<file path="src/rtl/stdp_depress_ctrl.sv">
// rtl/stdp_depress_ctrl.sv - STDP depression controller: post-spike timer, LUT lookup and saturating weight decrement (optional drop counter: STDP_DROP_CNT_EN)
module stdp_depress_ctrl #(
   parameter logic [23:0] W_INIT = 24'h001000,
   parameter logic [23:0] W_MIN  = 24'h000000,
   parameter int unsigned WINDOW = 20
) (
   input  logic        clk,
   input  logic        rst,
   input  logic        step,
   input  logic        post_spike,
   input  logic        pre_spike,
   output logic [7:0]  lut_idx,
   input  logic [23:0] lut_data,
   output logic [23:0] weight_out,
   output logic        upd_valid,
   output logic        busy,
   output logic [7:0]  drop_cnt
);

   typedef enum logic [1:0] {IDLE, WAIT, APPLY} state_t;

   state_t      state_q;
   state_t      state_d;
   logic [7:0]  timer_q;
   logic        post_seen_q;
   logic [23:0] lut_q;
   logic [23:0] w_next;
   logic        in_window;
   logic        accept;

   // The timer is only meaningful once a post spike has been seen; delta 0 is a same-timestep pair.
   assign in_window = post_seen_q && (timer_q != 8'd0) && (32'(timer_q) <= WINDOW);

   // State register.
   always_ff @(posedge clk) begin
      if (rst) state_q <= IDLE;
      else     state_q <= state_d;
   end

   // Next-state, acceptance and busy decode.
   always_comb begin
      state_d = state_q;
      accept  = 1'b0;
      busy    = 1'b0;
      case (state_q)
         IDLE: begin
            if (pre_spike && in_window) begin
               accept  = 1'b1;
               state_d = WAIT;
            end
         end
         WAIT: begin
            busy    = 1'b1;
            state_d = APPLY;
         end
         APPLY: begin
            busy    = 1'b1;
            state_d = IDLE;
         end
         default: state_d = IDLE;
      endcase
   end

   // Post-spike timer: post clears (priority over step), step increments and saturates at 255.
   always_ff @(posedge clk) begin
      if (rst) begin
         timer_q     <= 8'd0;
         post_seen_q <= 1'b0;
      end else if (post_spike) begin
         timer_q     <= 8'd0;
         post_seen_q <= 1'b1;
      end else if (step && (timer_q != 8'hFF)) begin
         timer_q     <= timer_q + 8'd1;
      end
   end

   // Saturating subtraction: compare first so the unsigned difference never wraps below W_MIN.
   always_comb begin
      w_next = W_MIN;
      if (weight_out > lut_q) begin
         if ((weight_out - lut_q) > W_MIN) w_next = weight_out - lut_q;
      end
   end

   // Lookup index, LUT capture and weight update across the WAIT/APPLY sequence.
   always_ff @(posedge clk) begin
      if (rst) begin
         lut_idx    <= 8'd0;
         lut_q      <= 24'd0;
         weight_out <= W_INIT;
         upd_valid  <= 1'b0;
      end else begin
         upd_valid <= 1'b0;
         case (state_q)
            IDLE: begin
               if (accept) lut_idx <= timer_q;
            end
            WAIT: begin
               lut_q <= lut_data;
            end
            APPLY: begin
               weight_out <= w_next;
               upd_valid  <= 1'b1;
               lut_idx    <= 8'd0;
            end
            default: lut_idx <= 8'd0;
         endcase
      end
   end

`ifdef STDP_DROP_CNT_EN
   // Count pre spikes that arrive while an update is in flight, saturating at 255.
   always_ff @(posedge clk) begin
      if (rst)                                       drop_cnt <= 8'd0;
      else if (busy && pre_spike && drop_cnt != 8'hFF) drop_cnt <= drop_cnt + 8'd1;
   end
`else
   assign drop_cnt = 8'd0;
`endif

endmodule

</file>
<file path="config.mk">
export PLATFORM = ihp-sg13g2
export DESIGN_NAME = stdp_depress_ctrl
export DESIGN_NICKNAME = d
export VERILOG_FILES = /design/src/rtl/stdp_depress_ctrl.sv
export SDC_FILE = /design/constraint.sdc
export NUM_CORES = 1
export LEC_CHECK = 0
export ABC_AREA = 1
export BUFFER_PORTS_ARGS = -buffer_cell sg13g2_buf_1
export CAP_MARGIN = 20
export CORE_MARGIN = 20
export CORE_UTILIZATION = 52
export DETAILED_ROUTE_END_ITERATION = 8
export GPL_TIMING_DRIVEN = 0
export PLACE_DENSITY = 0.86
export SYNTH_ARGS = -nofsm -noshare
export SYNTH_HDL_FRONTEND = slang
export SYNTH_SLANG_ARGS = --single-unit
</file>
<file path="constraint.sdc">
create_clock -name clk -period 2.4 [get_ports clk]
set_input_delay 0.36 -clock clk [delete_from_list [all_inputs] [get_ports clk]]
set_output_delay 0.36 -clock clk [all_outputs]
set_load 0.02 [all_outputs]
</file>
Yosys cells after proc, flatten, opt, wreduce, memory -nomap -nowiden
Index checks and enable logic that the tools add are counted.

Memories kept: 0. Latch bits: 0. Bits in registers: 68. Memory bits (writable): 0. Memory bits (read-only): 0. Logic and storage cells: 37. Output and inout port bits: 42.

Equality and inequality tests: 5. Bitwise logic cells: 1. Reduce and logical (&&, ||, !) cells: 9. Magnitude comparators: 3. Shifts and indexed selects: 0. Divide/modulo/power cells: 0. Mux-type cells: 10. Multipliers: 0. Add/subtract/negate cells: 2.

Operators with widths (count): 2-to-1 mux 24 bit (2); > comparator 24 x 1 -> 1 bit, second input constant (1); > comparator 24 bit (1); subtractor 24 bit (1); case mux 8 bit (2 select lines) (1); adder 8 x 1 -> 8 bit, second input constant (1); less-or-equal comparator 8 x 5 -> 1 bit, second input constant (1); 2-to-1 mux 8 bit (1); inequality test 8 bit, second input constant (1); nonzero test 8 bit (1); logical AND 1 bit (4); 2-to-1 mux 1 bit (4); inequality test 2 bit, second input constant (2); case mux 2 bit (2 select lines) (1); OR reduction 2 bit (2); == test 2 x 1 -> 1 bit, second input constant (1); == test 2 bit, second input constant (1); logical NOT 2 bit (1); 2-to-1 mux 2 bit (1); AND reduction 2 bit (1); NOT 1 bit (1).

Depth between registers and ports, before layout
Gate-level depths: netlist (run 1).

Depth after elaboration: 8. Mapped depth: 31.

Worst setup path after synthesis (run 1)
Ideal clock, no wire load.

Kind: register -> register. Start point: register weight_out[0]. End point: register weight_out[7]. Slack: 0.049 ns. Path buffers: 1. Data arrival time: 2.223 ns. Library setup time: 0.128 ns. Required time: 2.272 ns. Cell stages (with the launch flop): 30. Path through: dfrbpq_1 > inv_4 > nand2_2 > a21oi_2 > nand2_2 > nand3_1 > nand2_2 > nand2_2 > nand2_2 > nand2_2 > nand2_2 > nand3_1 > nand3_1 > nand3_1 > nand2_2 > nand3_1 > nand2_1 > nand3_1 > nand2_2 > nand3_1 > nand2_2 > nand3_1 > nand2_2 > nand3_1 > nand2_2 > nand3_1 > a21oi_2 > buf_8 > nand2_2 > a21oi_2.

Longest elaborated chain between the ends: 4. Elaborated cells on any way between the ends: 5.

Ends and longest elaborated chain: start, declared (RTL line 14) `output logic [23:0] weight_out,`; start signal, assigned (RTL line 102) `weight_out <= w_next;`; subtractor 24 bit (RTL line 81) `if ((weight_out - lut_q) > W_MIN) w_next = weight_out - lut_q;`; > comparator 24 x 1 -> 1 bit (RTL line 81); 2-to-1 mux 24 bit (RTL line 81); 2-to-1 mux 24 bit * (RTL line 80) `if (weight_out > lut_q) begin`.

Mark *: on every way between the ends. The rest lies on a longest branch, timed or not. A chain may end at the register's enable or synchronous reset.

Worst setup path after layout (run 1)
Start point: register weight_out[1]. End point: register weight_out[4].

The elaborated chain is that of the path after synthesis.

==> run_results.csv, run 1 <==
group,metric,value,unit
cts,clk_pin_slew_worst_paths,0.03,ns
worst_setup_path,worst_r2r_path_depth,30,
hold_path,hold_class,"in -> reg",
worst_setup_path,cp-start-kind,"register",
placed_design,post-place-cells,630,
timing,rsz0062_at_grt,"true",
run,cap_violations,0,
power_and_ir_drop,seqPwrFrac,0.589,
power_and_ir_drop,power.density,264,mW/mm2
placed_design,hpwl,11100,um
placed_design,io_buffers,62,
cts,clock-root-buffer,"buf_4",
power_and_ir_drop,combPwrFrac,0.083,
timing,relSlewSlack,0.876,
cts,clkLatencyLatePin,0.33,ns
power_and_ir_drop,switching_share,0.181,
drt,routed_via_density,5.78,
drt,vias,4675,
floorplan,die_area,0.0247,mm2
cts,cts_made_buffers,17,
worst_setup_path,cp_data_arrival_time,2.92,ns
power_and_ir_drop,peakVddDrop,4320,uV
power_and_ir_drop,p_int,0.00215,W
cts,cts.path.max_buffers,2,
worst_setup_path,end_kind,"register",
worst_setup_path,slowest_delay,0.20,ns
logic_synthesis,ys_warn_count,1,
drt,wire_per_inst,25.0,um
drt,wl_metal3,7450,um
cells_and_area,n_antenna_cell,0,
power_and_ir_drop,p_total,0.00262,W
run_status,violations,"max-fanout violations, negative setup slack",
cells_and_area,post-route-util,0.750,
floorplan,die_w,157,um
worst_setup_path,r2r_slack,-0.32,ns
floorplan,core-area,0.0132,mm2
drt,drtAntennaViolNets,0,
floorplan,io_pins,71,
cells_and_area,instances_no_fill,809,
power_and_ir_drop,switchingPower,0.000474,W
worst_setup_path,reg2reg_from,"weight_out[1]$_SDFFE_PP0P_",
worst_setup_path,crit_path_end,"weight_out[4]$_SDFFE_PP0P_",
grt,antenna_found_initial,0,
timing,setup_viol,24,
drt,wl_metal4,2490,um
run_status,outcome,"complete, but fails checks",
grt,grt_max_degree,17,
timing,clock_skew,0.00536,ns
power_and_ir_drop,power.leakage,273,nW
timing,drv_fanout,1,
worst_setup_path,crit_start,"weight_out[1]$_SDFFE_PP0P_",
logic_synthesis,synth_area_per_cell,14.9,um2
worst_setup_path,path_buf_inv,3,
floorplan,rows,30,
timing,post-route-worst-setup-slack,-0.324,ns
worst_setup_path,path_max_fanout,8,
worst_setup_path,path_common_cell,"nand2_2",
floorplan,die_h,157,um
floorplan,taps,0,
cells_and_area,fillers,551,
floorplan,start_util,0.539,
drt,wl,20200,um
timing,finalSetupTns,-7.25,ns
logic_synthesis,synthDistinctLibCells,26,
cells_and_area,layout_commonest_cell,"buf_1",
cts,h-tree-depth,4,
timing,min_period,2.72,ns
drt,wl_metal2,10200,um
worst_setup_path,cp_slowest_cell,"dfrbpq_2",
drt,dr.pass1.iters,5,
cells_and_area,final_cell_mix,"buf_1, tiehi, dfrbpq_1",
placed_design,place.gp.congestion,0.518,
worst_setup_path,crit_cells,30,
timing,hold-worst-slack,0.190,ns
worst_setup_path,r2r-end,"weight_out[4]$_SDFFE_PP0P_",
timing,hold_viol_final,0,
grt,grt-ovfl-total,0,
timing,worst_pin_slew,0.312,ns
cts,cts.sinks,68,
drt,drt-initial-drc-count,483,
worst_setup_path,timing_worst_setup_path_type,"reg -> reg",
cells_and_area,fin_nets,828,
cts,cts_tree,"built",
timing,period_share,1.13,
worst_setup_path,crit_family,"simple AND/OR/NAND/NOR gates",
grt,grt_pass1_wl,30900,um
worst_setup_path,required,2.60,ns
timing,fmax,367,MHz
timing,maxSlewViolCount,0,
logic_synthesis,ys_seq_area_frac,0.468,
power_and_ir_drop,clkPwrFrac,0.328,
cells_and_area,layout-area-overhead-vs-synth,39.3,%
hold_path,worstHoldStart,"lut_data[4]",
grt,grt_usage,0.113,
cts,postCtsHoldBufs,0,
grt,grt_pass1_vias,4568,
logic_synthesis,synth_seq_cells,68,
drt,drcViolationCount,0,
logic_synthesis,netlist_area,0.00712,mm2
logic_synthesis,netlist_instances,479,
cells_and_area,drive_gt1_frac,0.135,
==> state kept, by name (all words and copies together) (netlist names) <==
name / flops
lut_idx: 8
upd_valid: 1
weight_out: 24
state_q: 2
lut_q: 24
post_seen_q: 1
timer_q: 8
==> worst reg2reg max path: cells and delay by family (launching register included) <==
kind	cells	stage delay [ns]
AO/OA/AOI/OAI	3	0.22
buffers and inverters	3	0.25
flip-flops	1	0.20
AND/OR/NAND/NOR	24	1.93
==> logic make-up after synthesis <==
family,synth area share
compound gates,0.170
other cells,0.00204
simple gates,0.234
flops,0.468
buf+inv,0.0749
xor+xnor,0.0509
==> worst min-delay path by stage <==
stage	to	slack, ns	cells past startpoint
2_1_floorplan	post_seen_q$_SDFFE_PP0P_	0.27	2
3_3_place_gp	lut_idx[6]$_SDFFE_PP0P_	0.26	1
3_5_place_dp	lut_idx[5]$_SDFFE_PP0P_	0.27	1
4_1_cts	lut_q[0]$_SDFFE_PP0P_	0.17	3
5_1_grt	lut_q[8]$_SDFFE_PP0P_	0.16	3
6_report	lut_q[4]$_SDFFE_PP0P_	0.19	3
==> power by group through the flow <==
stage | Combinational [W] | Sequential [W] | Clock (W)
floorplan | 0.0000890 | 0.00156 | 0
global placement | 0.000115 | 0.00156 | 0
detailed placement | 0.000121 | 0.00156 | 0
CTS | 0.000190 | 0.00154 | 0.000856
global route | 0.000242 | 0.00154 | 0.000915
finish | 0.000218 | 0.00154 | 0.000859
==> synthesized netlist by cell type <==
cell type  number  area share
a21o_1          1      0.0018
a21oi_1        50       0.064
a21oi_2        21       0.043
a22oi_1        14       0.021
and2_1          1      0.0013
and3_1          1      0.0018
buf_1          19       0.019
buf_8           4       0.013
dfrbpq_1       68        0.47
inv_1          44       0.034
inv_2           4      0.0041
inv_4           3      0.0046
nand2_1        59       0.060
nand2_2        33       0.050
nand2b_1       19       0.024
nand3_1        24       0.031
nand4_1         2      0.0031
nor2_1         22       0.022
nor2_2          3      0.0046
nor2b_1        16       0.020
nor3_1         12       0.015
o21ai_1        32       0.041
tiehi           1      0.0010
tielo           1      0.0010
xnor2_1        20       0.041
xor2_1          5       0.010
==> layer usage <==
metal / share of wire / vias up / GRT usage
Metal1: - / 2191 / -
Metal2: 0.50 / 2101 / 0.306
Metal3: 0.37 / 369 / 0.152
Metal4: 0.12 / 14 / 0.0145
Metal5: 0.0044 / - / 0.000293
==> area by class of cell <==
cell class,count,area [um2],area share
clock inverter,12,65.3,0.00658
timing repair buffer,229,1790,0.180
inverter,51,301,0.0304
sequential,68,3340,0.336
clock buffer,17,392,0.0395
tie,76,552,0.0556
buffer,21,185,0.0187
multi-input combinational,335,3300,0.333
==> metrics by stage <==
| stage | cell area, um2 | setup WS, ns |
|---|---|---|
| 6_report | 9920 | -0.324 |
| 5_1_grt | 9920 | -0.514 |
| 4_1_cts | 9960 | -0.183 |
| 3_5_place_dp | 8220 | -0.593 |
| 3_3_place_gp | 8110 | -0.221 |
| 2_1_floorplan | 7660 | 0.0492 |
==> repair_timing <==
action                     CTS  global route
setup buffers              158            17
resized for setup           20            15
setup endpoints to repair   24            24
pin swaps                    5             5
No activity file was read; power rests on OpenSTA's default activity.
==> run 2, diff against run 1 <==
- BUFFER_PORTS_ARGS: -buffer_cell sg13g2_buf_1 -> unset
- CORE_UTILIZATION: 52 -> 57
- DONT_BUFFER_PORTS: unset -> 1
- PLACE_DENSITY: 0.86 -> 0.85
==> run 2 against run 1 <==
The flow still finishes with violations (max-fanout violations, negative setup slack). Sequential power is essentially flat. Register-to-register slack lost 0.18 ns. Critical path type unchanged. Routed wire length shrank 7.8%. Clock skew grew 0.00074 ns. Core utilization grew 4.8 points. Clock-buffer cell count is the same. Setup slack lost 0.18 ns. Cell area shrank 5.2%. Total power shrank 0.49%. Via count shrank 7.8%.
==> run_results.csv, run 2 (same netlist as run 1, synthesis figures left out) <==
group,metric,value,unit
run_status,outcome,"complete, but fails checks",
run_status,violations,"max-fanout violations, negative setup slack",
grt,grt_usage,0.107,
floorplan,rows,28,
cells_and_area,drive_gt1_frac,0.148,
run,cap_violations,0,
drt,routed_via_density,5.87,
drt,dr.pass1.iters,4,
floorplan,taps,0,
drt,drcViolationCount,0,
power_and_ir_drop,power.density,277,mW/mm2
drt,drt-initial-drc-count,383,
cts,cts.sinks,68,
power_and_ir_drop,peakVddDrop,4220,uV
cts,h-tree-depth,4,
hold_path,hold_class,"in -> reg",
worst_setup_path,cp_data_arrival_time,3.10,ns
drt,drtAntennaViolNets,0,
floorplan,die_h,152,um
grt,grt.metal3_usage,0.139,
grt,use_metal2,0.289,
timing,drv_fanout,1,
cells_and_area,layout_commonest_cell,"buf_1",
timing,hold_viol_final,0,
grt,grt_max_degree,17,
grt,grt_pass1_vias,4002,
timing,period_share,1.21,
worst_setup_path,cp_slowest_cell,"dfrbpq_1",
cts,cts_made_buffers,17,
cells_and_area,layout-area-overhead-vs-synth,32.1,%
worst_setup_path,timing_worst_setup_path_type,"reg -> reg",
cts,clock-root-buffer,"buf_4",
timing,worst_pin_slew,0.295,ns
worst_setup_path,cp-start-kind,"register",
cells_and_area,n_antenna_cell,0,
floorplan,io_pins,71,
grt,grt-ovfl-total,0,
floorplan,die_area,0.0230,mm2
worst_setup_path,slowest_delay,0.28,ns
placed_design,hpwl,10800,um
floorplan,core-area,0.0118,mm2
timing,post-route-worst-setup-slack,-0.502,ns
worst_setup_path,path_common_cell,"nand2_2",
timing,maxSlewViolCount,0,
worst_setup_path,end_kind,"register",
timing,setup_viol,24,
cts,cts_tree,"built",
cts,clk_pin_slew_worst_paths,0.04,ns
worst_setup_path,path_buf_inv,3,
worst_setup_path,crit_family,"simple AND/OR/NAND/NOR gates",
placed_design,place.gp.congestion,0.517,
cts,clkLatencyLatePin,0.33,ns
drt,wire_per_inst,25.4,um
placed_design,post-place-cells,568,
worst_setup_path,required,2.60,ns
grt,grt_pass1_wl,28000,um
cells_and_area,final_cell_mix,"buf_1, tiehi, dfrbpq_1",
cells_and_area,instances_no_fill,735,
timing,rsz0062_at_grt,"true",
cells_and_area,post-route-util,0.798,
grt,antenna_found_initial,0,
drt,wl,18700,um
timing,min_period,2.90,ns
grt,grt.busiest_layer,"Metal2",
worst_setup_path,path_max_fanout,8,
cells_and_area,fin_nets,754,
drt,vias,4312,
timing,fmax,345,MHz
power_and_ir_drop,power.leakage,213,nW
placed_design,io_buffers,0,
grt,grtUsagemetal4,0.0240,
floorplan,start_util,0.604,
timing,relSlewSlack,0.882,
cts,cts.path.max_buffers,2,
floorplan,die_w,152,um
cells_and_area,top_regs,"lut_q (24), weight_out (24)",
cts,postCtsHoldBufs,0,
timing,clock_skew,0.00610,ns
run 2: changes by cell type in the layout (fill, tap and decap cells not counted), moves of 2 or more:
| cell | previous run | this run |
|---|---|---|
| buf_1 | 239 | 168 |
| buf_4 | 3 | 1 |
| dfrbpq_2 | 3 | 5 |
| nor2b_2 | 1 | 3 |
| buf_8 | 20 | 22 |
| buf_2 | 3 | 0 |
| dfrbpq_1 | 65 | 63 |
| nor2b_1 | 15 | 13 |
run 2: what timing repair did:
action,in CTS,in global routing
setup endpoints to repair,24,24
pin swaps,9,9
gates cloned,0,0
gates resized for setup,17,15
setup buffers,123,49
run 2: per-layer routing:
metal   vias up  routed length (um)  share of wire
Metal1     2047                   -              -
Metal2     1953                9680           0.52
Metal3      304                6870           0.37
Metal4        8                2080           0.11
Metal5        -                  40         0.0021
run 2: layout make-up:
class                           instances  area (um2)
Clock buffer                           17         392
Inverter                               51         301
Sequential cell                        68        3340
Multi-Input combinational cell        335        3310
Clock inverter                         12        65.3
Timing Repair Buffer                  153        1220
Buffer                                 23         232
Tie cell                               76         552
Fill cell                             449        2380
run 2: power breakdown:
group          internal, W  switching [W]  total [W]
combinational    0.0000852       0.000119   0.000205
clock             0.000516       0.000343   0.000860
sequential         0.00154     0.00000489    0.00155
run 2: through the flow:
step	power (W)	instance area [um2]	setup WS, ns	hold slack, ns	setup TNS, ns
finish	0.00261	9410	-0.502	0.131	-11.38
global route	0.00269	9410	-0.746	0.107	-17.04
CTS	0.00257	9200	-0.307	0.119	-6.68
detailed placement	0.00167	7770	-0.703	0.285	-13.55
floorplan	0.00165	7660	0.0492	0.265	0
global placement	0.00166	7660	-0.315	0.279	-6.89
run 2: final timing paths:
kind                               from                         end  slack [ns]  cells past startpoint
max          weight_out[3]$_SDFFE_PP0P_  weight_out[4]$_SDFFE_PP0P_       -0.50                     28
min                         lut_data[8]       lut_q[8]$_SDFFE_PP0P_        0.13                      2
max reg2reg  weight_out[3]$_SDFFE_PP0P_  weight_out[4]$_SDFFE_PP0P_       -0.50                     28
min reg2reg       lut_q[3]$_SDFFE_PP0P_       lut_q[3]$_SDFFE_PP0P_        0.30                      2
==> run 3, diff against run 2 <==
- CELL_PAD_IN_SITES_DETAIL_PLACEMENT: unset -> 0
- CELL_PAD_IN_SITES_GLOBAL_PLACEMENT: unset -> 1
- CORE_UTILIZATION: 57 -> 44
- PLACE_DENSITY: 0.85 -> 0.84
==> run 3 against run 2 <==
Largest power group unchanged. Final cell count is 4.6% higher. Sequential power about the same. Register-to-register slack improved by 0.06 ns. Sequential share of layout area down 0.84 points. Sequential cell count did not move. Total power decreased by 0.39%. Via count shrank 4.2%. Die area grew 21%. Critical path depth rose by 7. Clock-buffer cell count unchanged. The run still ends with max-fanout violations, negative setup slack unresolved. Largest cell class unchanged. Hold slack got worse by 0.0076 ns. Non-clock buffer count up 34.
==> run_results.csv, run 3 (same netlist as run 1, synthesis figures left out) <==
group,metric,value,unit
cts,cts_tree,"built",
power_and_ir_drop,peakVddDrop,5390,uV
grt,antenna_found_initial,0,
worst_setup_path,required,2.61,ns
placed_design,io_buffers,0,
cts,h-tree-depth,4,
floorplan,io_pins,71,
worst_setup_path,cp_slowest_cell,"dfrbpq_2",
timing,post-route-worst-setup-slack,-0.438,ns
timing,hold_viol_final,0,
timing,relSlewSlack,0.886,
worst_setup_path,path_common_cell,"buf_1",
worst_setup_path,path_max_fanout,4,
worst_setup_path,timing_worst_setup_path_type,"reg -> reg",
run_status,outcome,"complete, but fails checks",
worst_setup_path,slowest_delay,0.25,ns
grt,grt_pass1_vias,4221,
placed_design,place_ws,-0.740,ns
timing,drv_fanout,1,
drt,drt-initial-drc-count,277,
drt,wl_metal3,7040,um
cells_and_area,layout_commonest_cell,"buf_1",
placed_design,hpwl,10800,um
timing,maxSlewViolCount,0,
drt,routed_via_density,5.37,
run_status,violations,"max-fanout violations, negative setup slack",
floorplan,die_h,167,um
grt,grt_pass1_wl,29100,um
drt,wl,18100,um
drt,drtAntennaViolNets,0,
timing,clock_skew,0.00357,ns
cells_and_area,layout-area-overhead-vs-synth,35.3,%
power_and_ir_drop,power.leakage,411,nW
cells_and_area,n_antenna_cell,0,
cells_and_area,drive_gt1_frac,0.135,
hold_path,worstHoldStart,"lut_data[0]",
grt,grt-ovfl-total,0,
placed_design,postPlaceCellArea,0.00777,mm2
cts,cts.path.max_buffers,2,
drt,dr.pass1.iters,5,
worst_setup_path,reg2reg_from,"weight_out[0]$_SDFFE_PP0P_",
drt,wl_metal2,9390,um
power_and_ir_drop,power.density,270,mW/mm2
drt,wl_metal4,1670,um
timing,period_share,1.18,
run,cap_violations,0,
floorplan,die_w,167,um
floorplan,core-area,0.0153,mm2
grt,grt_max_degree,17,
placed_design,place.gp.congestion,0.509,
floorplan,die_area,0.0280,mm2
floorplan,taps,0,
cts,clkLatencyLatePin,0.33,ns
worst_setup_path,end_kind,"register",
worst_setup_path,cp-start-kind,"register",
hold_path,hold_class,"in -> reg",
drt,vias,4129,
drt,drcViolationCount,0,
power_and_ir_drop,p_total,0.00260,W
drt,wire_per_inst,23.5,um
cells_and_area,fin_nets,788,
cells_and_area,post-route-util,0.629,
cts,clk_pin_slew_worst_paths,0.03,ns
timing,setup_viol,24,
cells_and_area,fin_area,0.00964,mm2
timing,fmax,352,MHz
cts,cts.sinks,68,
timing,min_period,2.84,ns
floorplan,rows,32,
timing,rsz0062_at_grt,"true",
cts,cts_made_buffers,17,
cells_and_area,top_regs,"lut_q (24), weight_out (24)",
cts,clock-root-buffer,"buf_4",
floorplan,start_util,0.465,
timing,finalSetupTns,-9.66,ns
cells_and_area,final_cell_mix,"buf_1, tiehi, dfrbpq_1",
timing,worst_pin_slew,0.286,ns
worst_setup_path,cp_data_arrival_time,3.05,ns
grt,grt_usage,0.0922,
worst_setup_path,crit_start,"weight_out[0]$_SDFFE_PP0P_",
-- run 3: cell count changes in the layout (fill, tap and decap cells not counted) --
cell	delta
buf_2	+1
nand2b_2	-1
nand2b_1	+1
buf_1	+33
nand2_1	+6
nor2b_2	-1
a21oi_1	-2
nor2b_1	+1
nand2_2	-6
a21oi_2	+2
-- run 3: repair_timing --
item	CTS	global route
endpoints found under the setup margin	24	24
setup buffers	204	10
gates cloned	0	0
pin swaps	11	8
hold buffers	0	0
resized for setup	23	7
-- run 3: final cells by class --
type	instances	area (um2)
clock buffers	17	392
clock inverters	12	65.3
tie cells	76	552
inverters	51	301
flip-flops and latches	68	3340
multi-input cells	335	3290
fillers	781	5690
plain buffers	22	209
repair buffers	188	1490
-- run 3: final timing paths --
path,to,slack (ns),depth (start not counted)
max,weight_out[16]$_SDFFE_PP0P_,-0.44,35
min,lut_q[0]$_SDFFE_PP0P_,0.12,2
max reg2reg,weight_out[16]$_SDFFE_PP0P_,-0.44,35
min reg2reg,post_seen_q$_SDFFE_PP0P_,0.30,2
-- run 3: per-layer routing --
metal / up-vias / part of all wire / GRT usage
Metal5: - / 0.00061 / 0
Metal4: 2 / 0.092 / 0.0206
Metal3: 198 / 0.39 / 0.126
Metal2: 1815 / 0.52 / 0.238
Metal1: 2114 / - / -
-- run 3: power by group --
group          total, W  internal, W  switching [W]
clock          0.000862     0.000517       0.000344
sequential      0.00154      0.00154     0.00000464
combinational  0.000193    0.0000828       0.000110
total           0.00260      0.00214       0.000459
-- run 3: critical path, delay by kind of cell (launching register included) --
kind,cells,cell delay (ns)
buffers and inverters,14,0.88
flip-flops,1,0.25
AO/OA/AOI/OAI,3,0.19
AND/OR/NAND/NOR,18,1.41
-- run 3: stage by stage --
step / hold slack, ns / std cells
2_1_floorplan: 0.265 / 553
3_3_place_gp: 0.277 / 553
3_5_place_dp: 0.292 / 568
4_1_cts: 0.115 / 792
5_1_grt: 0.0966 / 769
6_report: 0.124 / 769
